[src/rtl/instr_sequencer_pkg.sv]
// Shared encodings for the multi-cycle instruction sequencer: FSM states,
// instruction classes, RV32 opcodes and ALU control codes.
package instr_sequencer_pkg;

  typedef enum logic [2:0] {
    S_IDLE   = 3'd0,
    S_FETCH  = 3'd1,
    S_DECODE = 3'd2,
    S_EXEC   = 3'd3,
    S_MEM    = 3'd4,
    S_WB     = 3'd5,
    S_ERROR  = 3'd6
  } state_e;

  typedef enum logic [1:0] {
    C_RTYPE  = 2'd0,
    C_LOAD   = 2'd1,
    C_STORE  = 2'd2,
    C_BRANCH = 2'd3
  } iclass_e;

  localparam logic [6:0] OP_RTYPE  = 7'b0110011;
  localparam logic [6:0] OP_LOAD   = 7'b0000011;
  localparam logic [6:0] OP_STORE  = 7'b0100011;
  localparam logic [6:0] OP_BRANCH = 7'b1100011;

  localparam logic [3:0] ALU_ADD = 4'b0010;
  localparam logic [3:0] ALU_SUB = 4'b1000;
  localparam logic [3:0] ALU_AND = 4'b0000;
  localparam logic [3:0] ALU_OR  = 4'b0001;
  localparam logic [3:0] ALU_SLL = 4'b0110;

endpackage

[src/rtl/instr_sequencer_decoder.sv]
// Combinational decode of the RV32 subset add/sub/and/or/sll/lw/sw/beq into
// an instruction class, ALU control code and a legal flag.
module instr_decoder
  import instr_sequencer_pkg::*;
(
  input  logic [31:0] instr_i,
  output iclass_e     iclass_o,
  output logic [3:0]  alu_control_o,
  output logic        legal_o
);

  logic [6:0] opcode;
  logic [2:0] funct3;
  logic [6:0] funct7;
  logic       unused_bits;

  assign opcode = instr_i[6:0];
  assign funct3 = instr_i[14:12];
  assign funct7 = instr_i[31:25];
  // Register/immediate fields are the datapath's business, not ours.
  assign unused_bits = ^{instr_i[24:15], instr_i[11:7]};

  always_comb begin
    iclass_o      = C_RTYPE;
    alu_control_o = ALU_ADD;
    legal_o       = 1'b0;
    case (opcode)
      OP_RTYPE: begin
        iclass_o = C_RTYPE;
        case (funct3)
          3'b000: begin
            if (funct7 == 7'b0000000) begin
              alu_control_o = ALU_ADD;
              legal_o       = 1'b1;
            end else if (funct7 == 7'b0100000) begin
              alu_control_o = ALU_SUB;
              legal_o       = 1'b1;
            end
          end
          3'b001: begin
            if (funct7 == 7'b0000000) begin
              alu_control_o = ALU_SLL;
              legal_o       = 1'b1;
            end
          end
          3'b110: begin
            alu_control_o = ALU_OR;
            legal_o       = 1'b1;
          end
          3'b111: begin
            alu_control_o = ALU_AND;
            legal_o       = 1'b1;
          end
          default: legal_o = 1'b0;
        endcase
      end
      OP_LOAD: begin
        iclass_o      = C_LOAD;
        alu_control_o = ALU_ADD;
        legal_o       = (funct3 == 3'b010);
      end
      OP_STORE: begin
        iclass_o      = C_STORE;
        alu_control_o = ALU_ADD;
        legal_o       = (funct3 == 3'b010);
      end
      OP_BRANCH: begin
        iclass_o      = C_BRANCH;
        alu_control_o = ALU_SUB;
        legal_o       = (funct3 == 3'b000);
      end
      default: legal_o = 1'b0;
    endcase
  end

endmodule

[src/rtl/instr_sequencer.sv]
// Multi-cycle control FSM: FETCH -> DECODE -> EXEC -> [MEM] -> [WB], one
// instruction at a time, with a retire pulse and a retired-instruction count.
module instr_sequencer
  import instr_sequencer_pkg::*;
#(
  parameter int unsigned EXEC_CYCLES = 1,
  parameter int unsigned MEM_CYCLES  = 1
) (
  input  logic        clock,
  input  logic        reset,
  input  logic        run,
  input  logic [31:0] instruction,
  input  logic        zero,
  output logic        fetch_en,
  output logic        reg_read,
  output logic        alu_en,
  output logic [3:0]  alu_control,
  output logic        alu_src,
  output logic        mem_read,
  output logic        mem_write,
  output logic        mem_to_reg,
  output logic        reg_write,
  output logic        pc_write,
  output logic        pc_src,
  output logic        instr_done,
  output logic        illegal,
  output logic        busy,
  output logic [31:0] retired
);

  localparam logic [3:0] EXEC_LAST = 4'(EXEC_CYCLES - 1);
  localparam logic [3:0] MEM_LAST  = 4'(MEM_CYCLES - 1);

  state_e      state_q, state_d;
  logic [31:0] instr_q, instr_d;
  logic [31:0] retired_q;
  logic [3:0]  cnt_q, cnt_d;
  logic [3:0]  alu_ctl_q, alu_ctl_d;
  logic        alu_src_q, alu_src_d;
  logic        retire;

  iclass_e     dec_class;
  logic [3:0]  dec_alu;
  logic        dec_legal;

  instr_decoder u_dec (
    .instr_i       (instr_q),
    .iclass_o      (dec_class),
    .alu_control_o (dec_alu),
    .legal_o       (dec_legal)
  );

  always_ff @(posedge clock or posedge reset) begin
    if (reset) begin
      state_q   <= S_IDLE;
      instr_q   <= '0;
      cnt_q     <= '0;
      alu_ctl_q <= '0;
      alu_src_q <= 1'b0;
      retired_q <= '0;
    end else begin
      state_q   <= state_d;
      instr_q   <= instr_d;
      cnt_q     <= cnt_d;
      alu_ctl_q <= alu_ctl_d;
      alu_src_q <= alu_src_d;
      if (retire) retired_q <= retired_q + 32'd1;
    end
  end

  always_comb begin
    state_d   = state_q;
    instr_d   = instr_q;
    cnt_d     = '0;
    alu_ctl_d = alu_ctl_q;
    alu_src_d = alu_src_q;
    retire    = 1'b0;
    case (state_q)
      S_IDLE:  if (run) state_d = S_FETCH;
      S_FETCH: begin
        instr_d = instruction;
        state_d = S_DECODE;
      end
      S_DECODE: begin
        if (dec_legal) begin
          alu_ctl_d = dec_alu;
          alu_src_d = (dec_class == C_LOAD) || (dec_class == C_STORE);
          state_d   = S_EXEC;
        end else begin
          alu_ctl_d = '0;
          alu_src_d = 1'b0;
          state_d   = S_ERROR;
        end
      end
      S_EXEC: begin
        if (cnt_q != EXEC_LAST) begin
          cnt_d = cnt_q + 4'd1;
        end else begin
          case (dec_class)
            C_BRANCH:        retire  = 1'b1;
            C_LOAD, C_STORE: state_d = S_MEM;
            default:         state_d = S_WB;
          endcase
        end
      end
      S_MEM: begin
        if (cnt_q != MEM_LAST) cnt_d = cnt_q + 4'd1;
        else if (dec_class == C_STORE) retire = 1'b1;
        else state_d = S_WB;
      end
      S_WB:    retire = 1'b1;
      S_ERROR: state_d = S_ERROR;
      default: state_d = S_IDLE;
    endcase
    // run is only looked at here and in IDLE, so mid-instruction drops are harmless.
    if (retire) state_d = run ? S_FETCH : S_IDLE;
  end

  assign fetch_en    = (state_q == S_FETCH);
  assign reg_read    = (state_q == S_DECODE);
  assign alu_en      = (state_q == S_EXEC) && (cnt_q == 4'd0);
  assign alu_control = alu_ctl_q;
  assign alu_src     = alu_src_q;
  assign mem_read    = (state_q == S_MEM) && (dec_class == C_LOAD);
  assign mem_write   = (state_q == S_MEM) && (dec_class == C_STORE);
  assign mem_to_reg  = (state_q == S_WB) && (dec_class == C_LOAD);
  assign reg_write   = (state_q == S_WB);
  assign pc_write    = retire;
  assign instr_done  = retire;
  // beq retires in its final EXEC cycle, the same cycle zero is sampled, so the
  // flag is gated straight onto pc_src there.
  assign pc_src      = retire && (state_q == S_EXEC) && zero;
  assign illegal     = (state_q == S_ERROR);
  assign busy        = (state_q != S_IDLE) && (state_q != S_ERROR);
  assign retired     = retired_q;

endmodule
[config.mk]
export PLATFORM = asap7
export DESIGN_NAME = instr_sequencer
export DESIGN_NICKNAME = d
export VERILOG_FILES = /design/src/rtl/instr_sequencer_pkg.sv /design/src/rtl/instr_sequencer_decoder.sv /design/src/rtl/instr_sequencer.sv
export SDC_FILE = /design/constraint.sdc
export NUM_CORES = 1
export LEC_CHECK = 0
export ABC_AREA = 1
export BUFFER_PORTS_ARGS = -buffer_cell BUFx2_ASAP7_75t_R
export CAP_MARGIN = 20
export CORE_MARGIN = 1
export CORE_UTILIZATION = 45
export CORNER = BC
export CTS_CLUSTER_SIZE = 25
export DETAILED_ROUTE_END_ITERATION = 8
export GPL_ROUTABILITY_DRIVEN = 0
export HOLD_SLACK_MARGIN = 6.0
export MAX_ROUTING_LAYER = M5
export PLACE_DENSITY = 0.68
export RECOVER_POWER = 100
export SLEW_MARGIN = 20
export SYNTH_ARGS = -nofsm -noshare
export SYNTH_HDL_FRONTEND = slang
export SYNTH_SLANG_ARGS = --single-unit
[constraint.sdc]
# times in ps, capacitances in fF
create_clock -name clock -period 815 [get_ports clock]
set_input_delay 203.75 -clock clock [delete_from_list [all_inputs] [get_ports clock]]
set_output_delay 203.75 -clock clock [all_outputs]
set_load 3 [all_outputs]
==> results of run 1 <==
[layer usage]
layer / vias to the layer above / share of wire [%] / GRT usage [%]
M7: - / 0 / -
M6: 0 / 0 / -
M5: 0 / 4.0 / 2.97
M4: 56 / 6.5 / 2.41
M3: 156 / 48 / 14.7
M2: 2044 / 41 / 17.6
M1: 1503 / - / -
[layout make-up]
type,count,area (sq um)
Multi-Input combinational cell,266,28.1
Timing Repair Buffer,69,5.03
Inverter,76,3.40
Clock inverter,1,0.0729
Tie cell,61,2.67
Sequential cell,61,23.1
Tap cell,82,2.39
Fill cell,711,56.2
Clock buffer,15,2.14
[worst max-delay path, cell delays in order, from the launching register on]
cell	delay [ps]
DFFASRHQNx1	78
INVx1	33
NOR3x1	28
NAND2x1	17
OAI21x1	17
NOR2x1	38
INVx1	85
AND3x1	34
BUFx2	18
[power by group through the flow]
stage | Clock, mW | Sequential [mW] | Combinational [mW]
after global routing | 0.114 | 0.145 | 0.176
after global placement | 0 | 0.145 | 0.169
after detailed placement | 0 | 0.146 | 0.171
final | 0.110 | 0.143 | 0.167
after floorplan | 0 | 0.134 | 0.165
after CTS | 0.111 | 0.144 | 0.171
[metrics by stage]
stage / worst slack, ps / total power, mW
2_1_floorplan: 384 / 0.299
3_3_place_gp: 360 / 0.315
3_5_place_dp: 358 / 0.317
4_1_cts: 307 / 0.426
5_1_grt: 191 / 0.436
6_report: 213 / 0.421
[worst max-delay path by stage]
stage | startpoint | endpoint | slack [ps] | cells past startpoint
4_1_cts | state_q[2] | pc_src | 307 | 8
6_report | state_q[2] | pc_src | 213 | 8
3_5_place_dp | state_q[2] | pc_src | 358 | 8
3_3_place_gp | state_q[2] | pc_src | 360 | 8
2_1_floorplan | zero | pc_src | 384 | 1
5_1_grt | state_q[2] | pc_src | 191 | 8
[cell families (layout without fill, tap and decap cells)]
kind of cell	count (synthesis)	after routing	synth area share, %
flops	61	61	41.2
xor+xnor	22	22	6.33
buf+inv	87	161	8.30
compound gates	67	67	12.5
simple gates	177	177	31.7
other cells	1	61	0.0778
[placed cells by master (no fill, tap or decap), types with 2 or more instances in the layout]
cell	instances
NAND3x2	2
BUFx12	3
INVx2	2
XOR2x1	2
TIEHIx1	61
AO21x1	28
AOI21x1	10
NOR2x1	61
OAI21x1	17
NAND2x2	5
NOR3x1	10
OA21x2	7
BUFx2	69
NAND2x1	35
AND4x1	6
NAND3x1	7
XOR2x2	20
INVx1	73
DFFASRHQNx1	61
BUFx4	9
AND3x1	40
AND2x2	8
BUFx8	3
[flip-flops by register name, summed over array words and instances, names as in the netlist]
signal       cells
retired         32
instr_q         17
alu_control      4
cnt_q            4
state_q          3
alu_src          1
==> metrics, run 1 <==
outcome=finished, violations left; failing checks=capacitance limit, slew limit; Reg power frac=34.1%; commonest register cell after synthesis=DFFASRHQNx1; Hold-fix buffers, CTS=0; worst skew pair latency=46 ps; Avg Vias per Cell=5.96; M4 routed WL=68 um; Leakage=32.0 nW; post-layout instance area=66.9 sq um; clock tree root buffer cell=BUFx4; M3 WL=500 um; drt pass-1 iters=4; Worst Path Arrival=398 ps; worst r2r path cells=9; Syn Inst Count=415; full die area=174 sq um; largest net degree at the start of global routing=62; post-cts sizing count=0; Cell Rows=41; IO buf count=69; initial DRC count=53; share of layout cells above drive strength 1=23.7%; combinational fraction of design power=39.7%; worst hold start=alu_control[3]; Reg-to-Reg End=retired[13]; Post-synth top cells=INVx1, DFFASRHQNx1, NOR2x1; unrepaired setup endpoints after global routing=no; top-count cell post-synth=INVx1; count of final hold-check violations=0; max cap viols=1; first-pass GRT wire length=1.73 mm; Non-Filler Instances=631; per-cell routed wire length=1.65 um; Yosys reg bits=61; startpoint type of the worst setup path=register; CP Max Fanout=18; Die X=13.2 um; vias in the first global route=3710; skew final=2.95 ps; CTS tree=done; Final min period=602 ps; Routed Antenna Nets=0; Hold Path End=alu_control[3]; hold path depth=1; Crit Path Class=register to output port; Period Utilization, post-route=73.8%; max_slew headroom=-20.2%; Sw Share=41.0%; Antenna Cells=0; TNS Setup=0 ps; Synth area leaders=DFFASRHQNx1, NOR2x1, AND3x1, XOR2x2, NAND2x1; Mapped Area=56.2 sq um; Internal=248 uW; M2 WL=433 um; Worst R2R Start=state_q[2]; Final Setup Violations=0; GRT overflow=0; H-tree depth=3; Worst-Margin Slew=385 ps; Cell variety after synth=34; DP Cell Count=615; fmax=1660 MHz; drc violations=0; vias=3759; final hold slack=40.1 ps; hold crit path type=register to register; Clock power frac=26.1%; postcts setup bufs=0; CP required=611 ps; leading area contributor after synthesis=DFFASRHQNx1; Post-synth ARST share=100%; GRT Overall Usage=9.97%; clk slew on worst S/H paths=16 ps; post-synthesis sequential area ratio=41.2%; Clock Path Buffers=2; pwr dens=6280 mW/mm^2; TritonCTS sink count=61; Final nets=580; post-layout util=54.4%; Detail Placement HPWL=813 um; Slew Viols, Final=62; CTS Buf Count=9; final wirelength=1.04 mm; syn avg cell area=0.135 sq um; NetSw=173 uW; maximum VDD drop=0.00237 V; IO Count=85; YS warnings=1; Post-DP Area=65.2 sq um; die height=13.2 um; CP endpoint kind=output port; Layout area overhead=19.1%; Synth top area share=41.2%; Starting Density=45.6%; Worst R2R Setup Slack=434 ps; core footprint=123 sq um
(Power assumes the default switching activity.)
==> run 2, diff against run 1 <==
Settings changed: ABC_AREA 1 to 0, PLACE_DENSITY 0.68 to 0.7.
Clock period 815 ps to 583 ps, I/O delays scaled along.
==> run 2 against run 1 <==
Against the previous run: the flow still finishes with violations (capacitance limit, slew limit); combinational power rose by 25%; die area fell by 14%; register-to-register slack got worse by 130 ps; area after synthesis fell by 16%; sequential power rose by 47%; worst hold slack got worse by 1.6 ps; non-clock buffer count rose by 1; design area fell by 14%; cell count fell by 17%; clock skew rose by 1.0 ps; power rose by 27%; clock-buffer cell count fell by 1.
==> metrics, run 2 <==
drc violations=0 (unchanged); commonest register cell after synthesis=DFFASRHQNx1 (unchanged); Routed Antenna Nets=0 (unchanged); per-cell routed wire length=1.61 um (was 1.65 um); skew final=3.97 ps (was 2.95 ps); Synth top area share=49.0% (was 41.2%); Layout area overhead=22.3% (was 19.1%); unrepaired setup endpoints after global routing=no (unchanged); post-layout util=56.6% (was 54.4%); clk slew on worst S/H paths=24 ps (was 16 ps); highest cell delay on the worst timing path=73 ps (was 85 ps); CTS Buf Count=9 (unchanged); CTS tree=done (unchanged); post-synthesis sequential area ratio=49.0% (was 41.2%); Yosys reg bits=61 (unchanged); Starting Density=46.3% (was 45.6%); crit path launch=state_q[2] (unchanged); commonest non-fill, non-tap cell in the layout=BUFx2 (was INVx1); GRT Overall Usage=9.07% (was 9.97%); Synth area leaders=DFFASRHQNx1, XNOR2x2, INVx1, OA21x2, OR3x1 (was DFFASRHQNx1, NOR2x1, AND3x1, XOR2x2, NAND2x1); Non-Filler Instances=521 (was 631); GRT overflow=0 (unchanged); leading area contributor after synthesis=DFFASRHQNx1 (unchanged); M4 routed WL=70 um (was 68 um); largest family of logic cells by synthesized area=simple AND/OR/NAND/NOR gates (unchanged); IO buf count=69 (unchanged); syn avg cell area=0.150 sq um (was 0.135 sq um); GR Util M2=15.4% (was 17.6%); full die area=150 sq um (was 174 sq um); largest net degree at the start of global routing=62 (unchanged); first-pass GRT wire length=1.35 mm (was 1.73 mm); CP Max Fanout=31 (was 18); count of final hold-check violations=0 (unchanged); max cap viols=1 (unchanged); final wirelength=838 um (was 1.04 mm); hold crit path type=register to register (unchanged); IO Count=85 (unchanged); Final nets=478 (was 580); Antenna Cells=0 (unchanged); outcome=finished, violations left (unchanged); Post-synth ARST share=100% (unchanged); GR Util M4=2.35% (was 2.41%); Worst R2R Setup Slack=303 ps (was 434 ps); core footprint=102 sq um (was 123 sq um); Leakage=28.5 nW (was 32.0 nW); Detail Placement HPWL=626 um (was 813 um); Post-synth top cells=DFFASRHQNx1, INVx1, XNOR2x2 (was INVx1, DFFASRHQNx1, NOR2x1); Worst Path Arrival=283 ps (was 398 ps); crit-path cells=INVx1 > OR3x1 > BUFx2 > INVx1 > BUFx2 (was INVx1 > NOR3x1 > NAND2x1 > OAI21x1 > NOR2x1 > INVx1 > AND3x1 > BUFx2); initial DRC count=139 (was 53); drt pass-1 iters=3 (was 4); Die X=12.2 um (was 13.2 um); fmax=2330 MHz; Buf/Inv on CP=4 (was 3); Syn Inst Count=314 (was 415); Slew Viols, Final=62 (unchanged); M2 WL=326 um (was 433 um); simple-gate share of the synthesized area=24.3% (was 31.7%); top-count cell post-synth=DFFASRHQNx1 (was INVx1); Worst-Margin Slew=377 ps (was 385 ps); max_slew headroom=-17.7% (was -20.2%); Setup crit end=fetch_en (was pc_src); number of flip-flops in the largest register=32 (unchanged); number of cells on the critical path=5 (was 8); die height=12.2 um (was 13.2 um); slowest CP cell=DFFASRHQNx1 (was INVx1); delay-heaviest family, CP=buffers and inverters (unchanged); postcts setup bufs=0 (unchanged); Hold-fix buffers, CTS=0 (unchanged); synthesized-area fraction occupied by adder cells=0% (unchanged); CP endpoint kind=output port (unchanged); YS warnings=1 (unchanged); post-synthesis xor/xnor area fraction=10.3% (was 6.33%); Mapped Area=47.2 sq um (was 56.2 sq um); H-tree depth=3 (unchanged); share of layout cells above drive strength 1=36.5% (was 23.7%); worst skew pair latency=46 ps (about the same); startpoint type of the worst setup path=register (unchanged); Cell variety after synth=32 (was 34); Clock Path Buffers=2 (unchanged); TritonCTS sink count=61 (unchanged); most frequent cells in the layout=BUFx2, DFFASRHQNx1, TIEHIx1 (was INVx1, BUFx2, NOR2x1, DFFASRHQNx1, TIEHIx1); CP required=437 ps (was 611 ps); Compound-Gate Fraction of Synth Area=9.70% (was 12.5%); M3 usage=13.3% (was 14.7%); post-cts sizing count=0 (unchanged); vias=3213 (was 3759); Avg Vias per Cell=6.17 (was 5.96); clock tree root buffer cell=BUFx2 (was BUFx4); Crit Path Class=register to output port (unchanged); pwr dens=9250 mW/mm^2 (was 6280 mW/mm^2); Reg-to-Reg End=retired[31] (was retired[13]); TNS Setup=0 ps (unchanged); final hold slack=38.4 ps (was 40.1 ps); M3 WL=403 um (was 500 um); vias in the first global route=3001 (was 3710); Final min period=429 ps; worst hold start=alu_control[1] (was alu_control[3]); worst r2r path cells=6 (was 9); Period Utilization, post-route=73.5%; maximum VDD drop=0.00252 V (was 0.00237 V); failing checks=capacitance limit, slew limit (unchanged); GRT busiest layer=M2 (unchanged); Worst R2R Start=retired[4] (was state_q[2]); Cell Rows=37 (was 41); DP Cell Count=505 (was 615); Final Setup Violations=0 (unchanged)
==> run 2: worst reg2reg max path, delay by kind of cell (launching register included) <==
family	cells	stage delay, ps
xor gates and xnor gates	1	10
and+or+nand+nor	5	205
DFF	1	53
==> run 2: area by class of cell <==
cell class	instances	area (sq um)
Fill cell	574	44.3
Clock buffer	14	1.44
Timing Repair Buffer	70	5.10
Multi-Input combinational cell	189	20.9
Inverter	50	2.19
Sequential cell	61	23.1
Tie cell	61	2.67
Tap cell	74	2.16
Clock inverter	2	0.160
==> run 2: power breakdown <==
part           switching (mW)  total, mW  internal, mW
combinational           0.110      0.209        0.0989
sequential             0.0434      0.210         0.167
clock                  0.0577      0.115        0.0573
==> run 2: worst min-delay path by stage <==
stage,depth (start not counted),to,slack [ps]
finish,1,alu_control[1],38
global route,1,alu_control[1],39
CTS,1,alu_control[1],39
detailed placement,1,alu_control[1],38
global placement,1,alu_control[1],38
floorplan,1,alu_control[1],37
==> run 2: kinds of logic (layout without fill, tap and decap cells) <==
logic type,after synthesis,in the layout
and+or+nand+nor,119,119
xor gates and xnor gates,30,30
other,1,61
AOI/OAI and AO/OA,40,40
DFF,61,61
buffers and inverters,63,136
==> run 2: metrics by stage <==
stage | power (mW) | cell area [sq um] | setup WS, ps
after CTS | 0.537 | 57.8 | 162
after detailed placement | 0.423 | 56.1 | 215
after floorplan | 0.393 | 49.8 | 228
final | 0.534 | 57.7 | 154
after global placement | 0.420 | 56.1 | 216
after global routing | 0.554 | 57.7 | 141
==> run 2: metal layers <==
layer  share of wire (%)  vias to the layer above
M7                     0                        -
M6                     0                        0
M5                   4.5                        0
M4                   8.4                       47
M3                    48                      155
M2                    39                     1772
M1                     -                     1239
==> run 3, diff against run 2 <==
Settings changed: ABC_AREA 0 to 1, PLACE_DENSITY 0.7 to 0.71.
Clock period 583 ps to 360 ps, I/O delays scaled along.
==> run 3 against run 2 <==
Against the previous run: the flow still finishes with violations (capacitance limit, slew limit); non-clock buffer count up 6; sequential share of layout area down 5.5 points; critical path depth up 3; clock skew down 1.5 ps; sequential power up 44%; first-iteration DRC count down 51%; critical path type unchanged.
==> metrics, run 3 (synthesis gave the netlist of run 1 again) <==
most frequent cells in the layout=BUFx2, INVx1, DFFASRHQNx1, TIEHIx1, NOR2x1 (was BUFx2, DFFASRHQNx1, TIEHIx1); share of layout cells above drive strength 1=24.5% (was 36.5%); final wirelength=1.02 mm (was 838 um); Fillers=680 (was 574); first-pass GRT wire length=1.69 mm (was 1.35 mm); post-cts sizing count=0 (unchanged); outcome=finished, violations left (unchanged); GRT Overall Usage=9.68% (was 9.07%); Final min period=340 ps; highest cell delay on the worst timing path=50 ps (was 73 ps); final hold slack=42.4 ps (was 38.4 ps); Top cell by count, worst path=NOR2x2; Die X=13.2 um (was 12.2 um); Routed Antenna Nets=0 (unchanged); fmax=2940 MHz; clk slew on worst S/H paths=15 ps (was 24 ps); drc violations=0 (unchanged); startpoint type of the worst setup path=register (unchanged); Layout area overhead=19.0% (was 22.3%); Starting Density=45.6% (was 46.3%); vias in the first global route=3760 (was 3001); GRT overflow=0 (unchanged); initial DRC count=68 (was 139); IO Count=85 (unchanged); CTS tree=done (unchanged); slowest CP cell=DFFASRHQNx1 (unchanged); CP Max Fanout=18 (was 31); clock tree root buffer cell=BUFx4 (was BUFx2); full die area=174 sq um (was 150 sq um); Worst-Margin Slew=378 ps (was 377 ps); drt pass-1 iters=3 (unchanged); max_slew headroom=-18.0% (was -17.7%); largest net degree at the start of global routing=62 (unchanged); Cell Rows=41 (was 37); vias=3882 (was 3213); Detail Placement HPWL=798 um (was 626 um); skew final=2.50 ps (was 3.97 ps); Period Utilization, post-route=94.5%; Crit Path Class=register to output port (unchanged); unrepaired setup endpoints after global routing=no (unchanged); count of final hold-check violations=0 (unchanged); TNS Setup=0 ps (unchanged); CP endpoint kind=output port (unchanged); H-tree depth=3 (unchanged); CP required=270 ps (was 437 ps); Clock Path Buffers=2 (unchanged); Worst Path Arrival=250 ps (was 283 ps); worst skew pair latency=45 ps (was 46 ps); delay-heaviest family, CP=simple AND/OR/NAND/NOR gates (was buffers and inverters); max cap viols=1 (unchanged); crit-path cells=BUFx3 > NOR2x2 > NAND2x1 > NOR3x1 > NOR2x2 > INVx8 > AND3x1 > BUFx2 (was INVx1 > OR3x1 > BUFx2 > INVx1 > BUFx2); hold crit path type=register to register (unchanged); core footprint=123 sq um (was 102 sq um); TritonCTS sink count=61 (unchanged); Avg Vias per Cell=6.10 (was 6.17); failing checks=capacitance limit, slew limit (unchanged); Slew Viols, Final=62 (unchanged); die height=13.2 um (was 12.2 um); per-cell routed wire length=1.60 um (was 1.61 um); Antenna Cells=0 (unchanged); Leakage=31.8 nW (was 28.5 nW); CTS Buf Count=9 (unchanged); Final Setup Violations=0 (unchanged); number of flip-flops in the largest register=32 (unchanged); IO buf count=69 (unchanged); maximum VDD drop=0.00571 V (was 0.00252 V); commonest non-fill, non-tap cell in the layout=BUFx2 (unchanged); Buf/Inv on CP=3 (was 4); pwr dens=13600 mW/mm^2 (was 9250 mW/mm^2); Final nets=587 (was 478)
## run 3: cell types whose count changed in the layout (fill, tap and decap cells not counted), moves of 12 or more
cell,delta
OAI21x1,+12
OR3x1,-16
NOR2x1,+47
XOR2x2,+18
XNOR2x2,-25
NAND2x1,+21
AND3x1,+29
AO21x1,+21
INVx1,+22
OA21x2,-12
## run 3: worst paths after layout
kind | endpoint | slack (ps) | cells after the start | start
min in group asynchronous | instr_q[28] | 143 | 2 | reset
max reg2reg | retired[7] | 117 | 9 | cnt_q[0]
max in group asynchronous | retired[21] | 164 | 2 | reset
min | alu_control[3] | 42 | 1 | alu_control[3]
max | pc_src | 20 | 8 | state_q[2]
min reg2reg | alu_control[3] | 42 | 1 | alu_control[3]
## run 3: power breakdown
part	total [mW]	leakage (nW)	internal (mW)	switching, mW
combinational	0.419	24.1	0.163	0.255
clock	0.186	1.20	0.0989	0.0874
sequential	0.303	6.41	0.257	0.0458
total	0.908	31.8	0.519	0.389
## run 3: final cells by class
class	count	area (sq um)	share of cell area [%]
Timing Repair Buffer	76	5.57	8.33
Clock buffer	13	1.47	2.20
Inverter	76	3.51	5.26
Multi-Input combinational cell	266	28.0	41.9
Tap cell	82	2.39	3.58
Sequential cell	61	23.1	34.6
Clock inverter	1	0.0729	0.109
Tie cell	61	2.67	3.99
## run 3: metal layers
| metal | wire length (um) | global-route usage, % |
|---|---|---|
| M2 | 401 | 16.4 |
| M3 | 512 | 15.3 |
| M4 | 70 | 1.82 |
| M5 | 35 | 2.80 |
| M6 | 0 | - |
| M7 | 0 | - |
## run 3: metrics by stage
step	utilization, %	power [mW]	area [sq um]	worst slack, ps	std cells
after floorplan	-	0.677	58.8	55.6	475
after global placement	53.1	0.716	65.3	35.9	617
after detailed placement	53.1	0.720	65.3	34.9	617
after CTS	54.8	0.925	67.4	20.3	636
after global routing	54.3	0.943	66.8	9.58	636
final	54.3	0.908	66.8	19.6	636
## run 3: what timing repair did
item                                    in CTS  in global routing
hold buffers                                 0                  0
endpoints found under the setup margin       3                  0
setup buffers                                5                  0
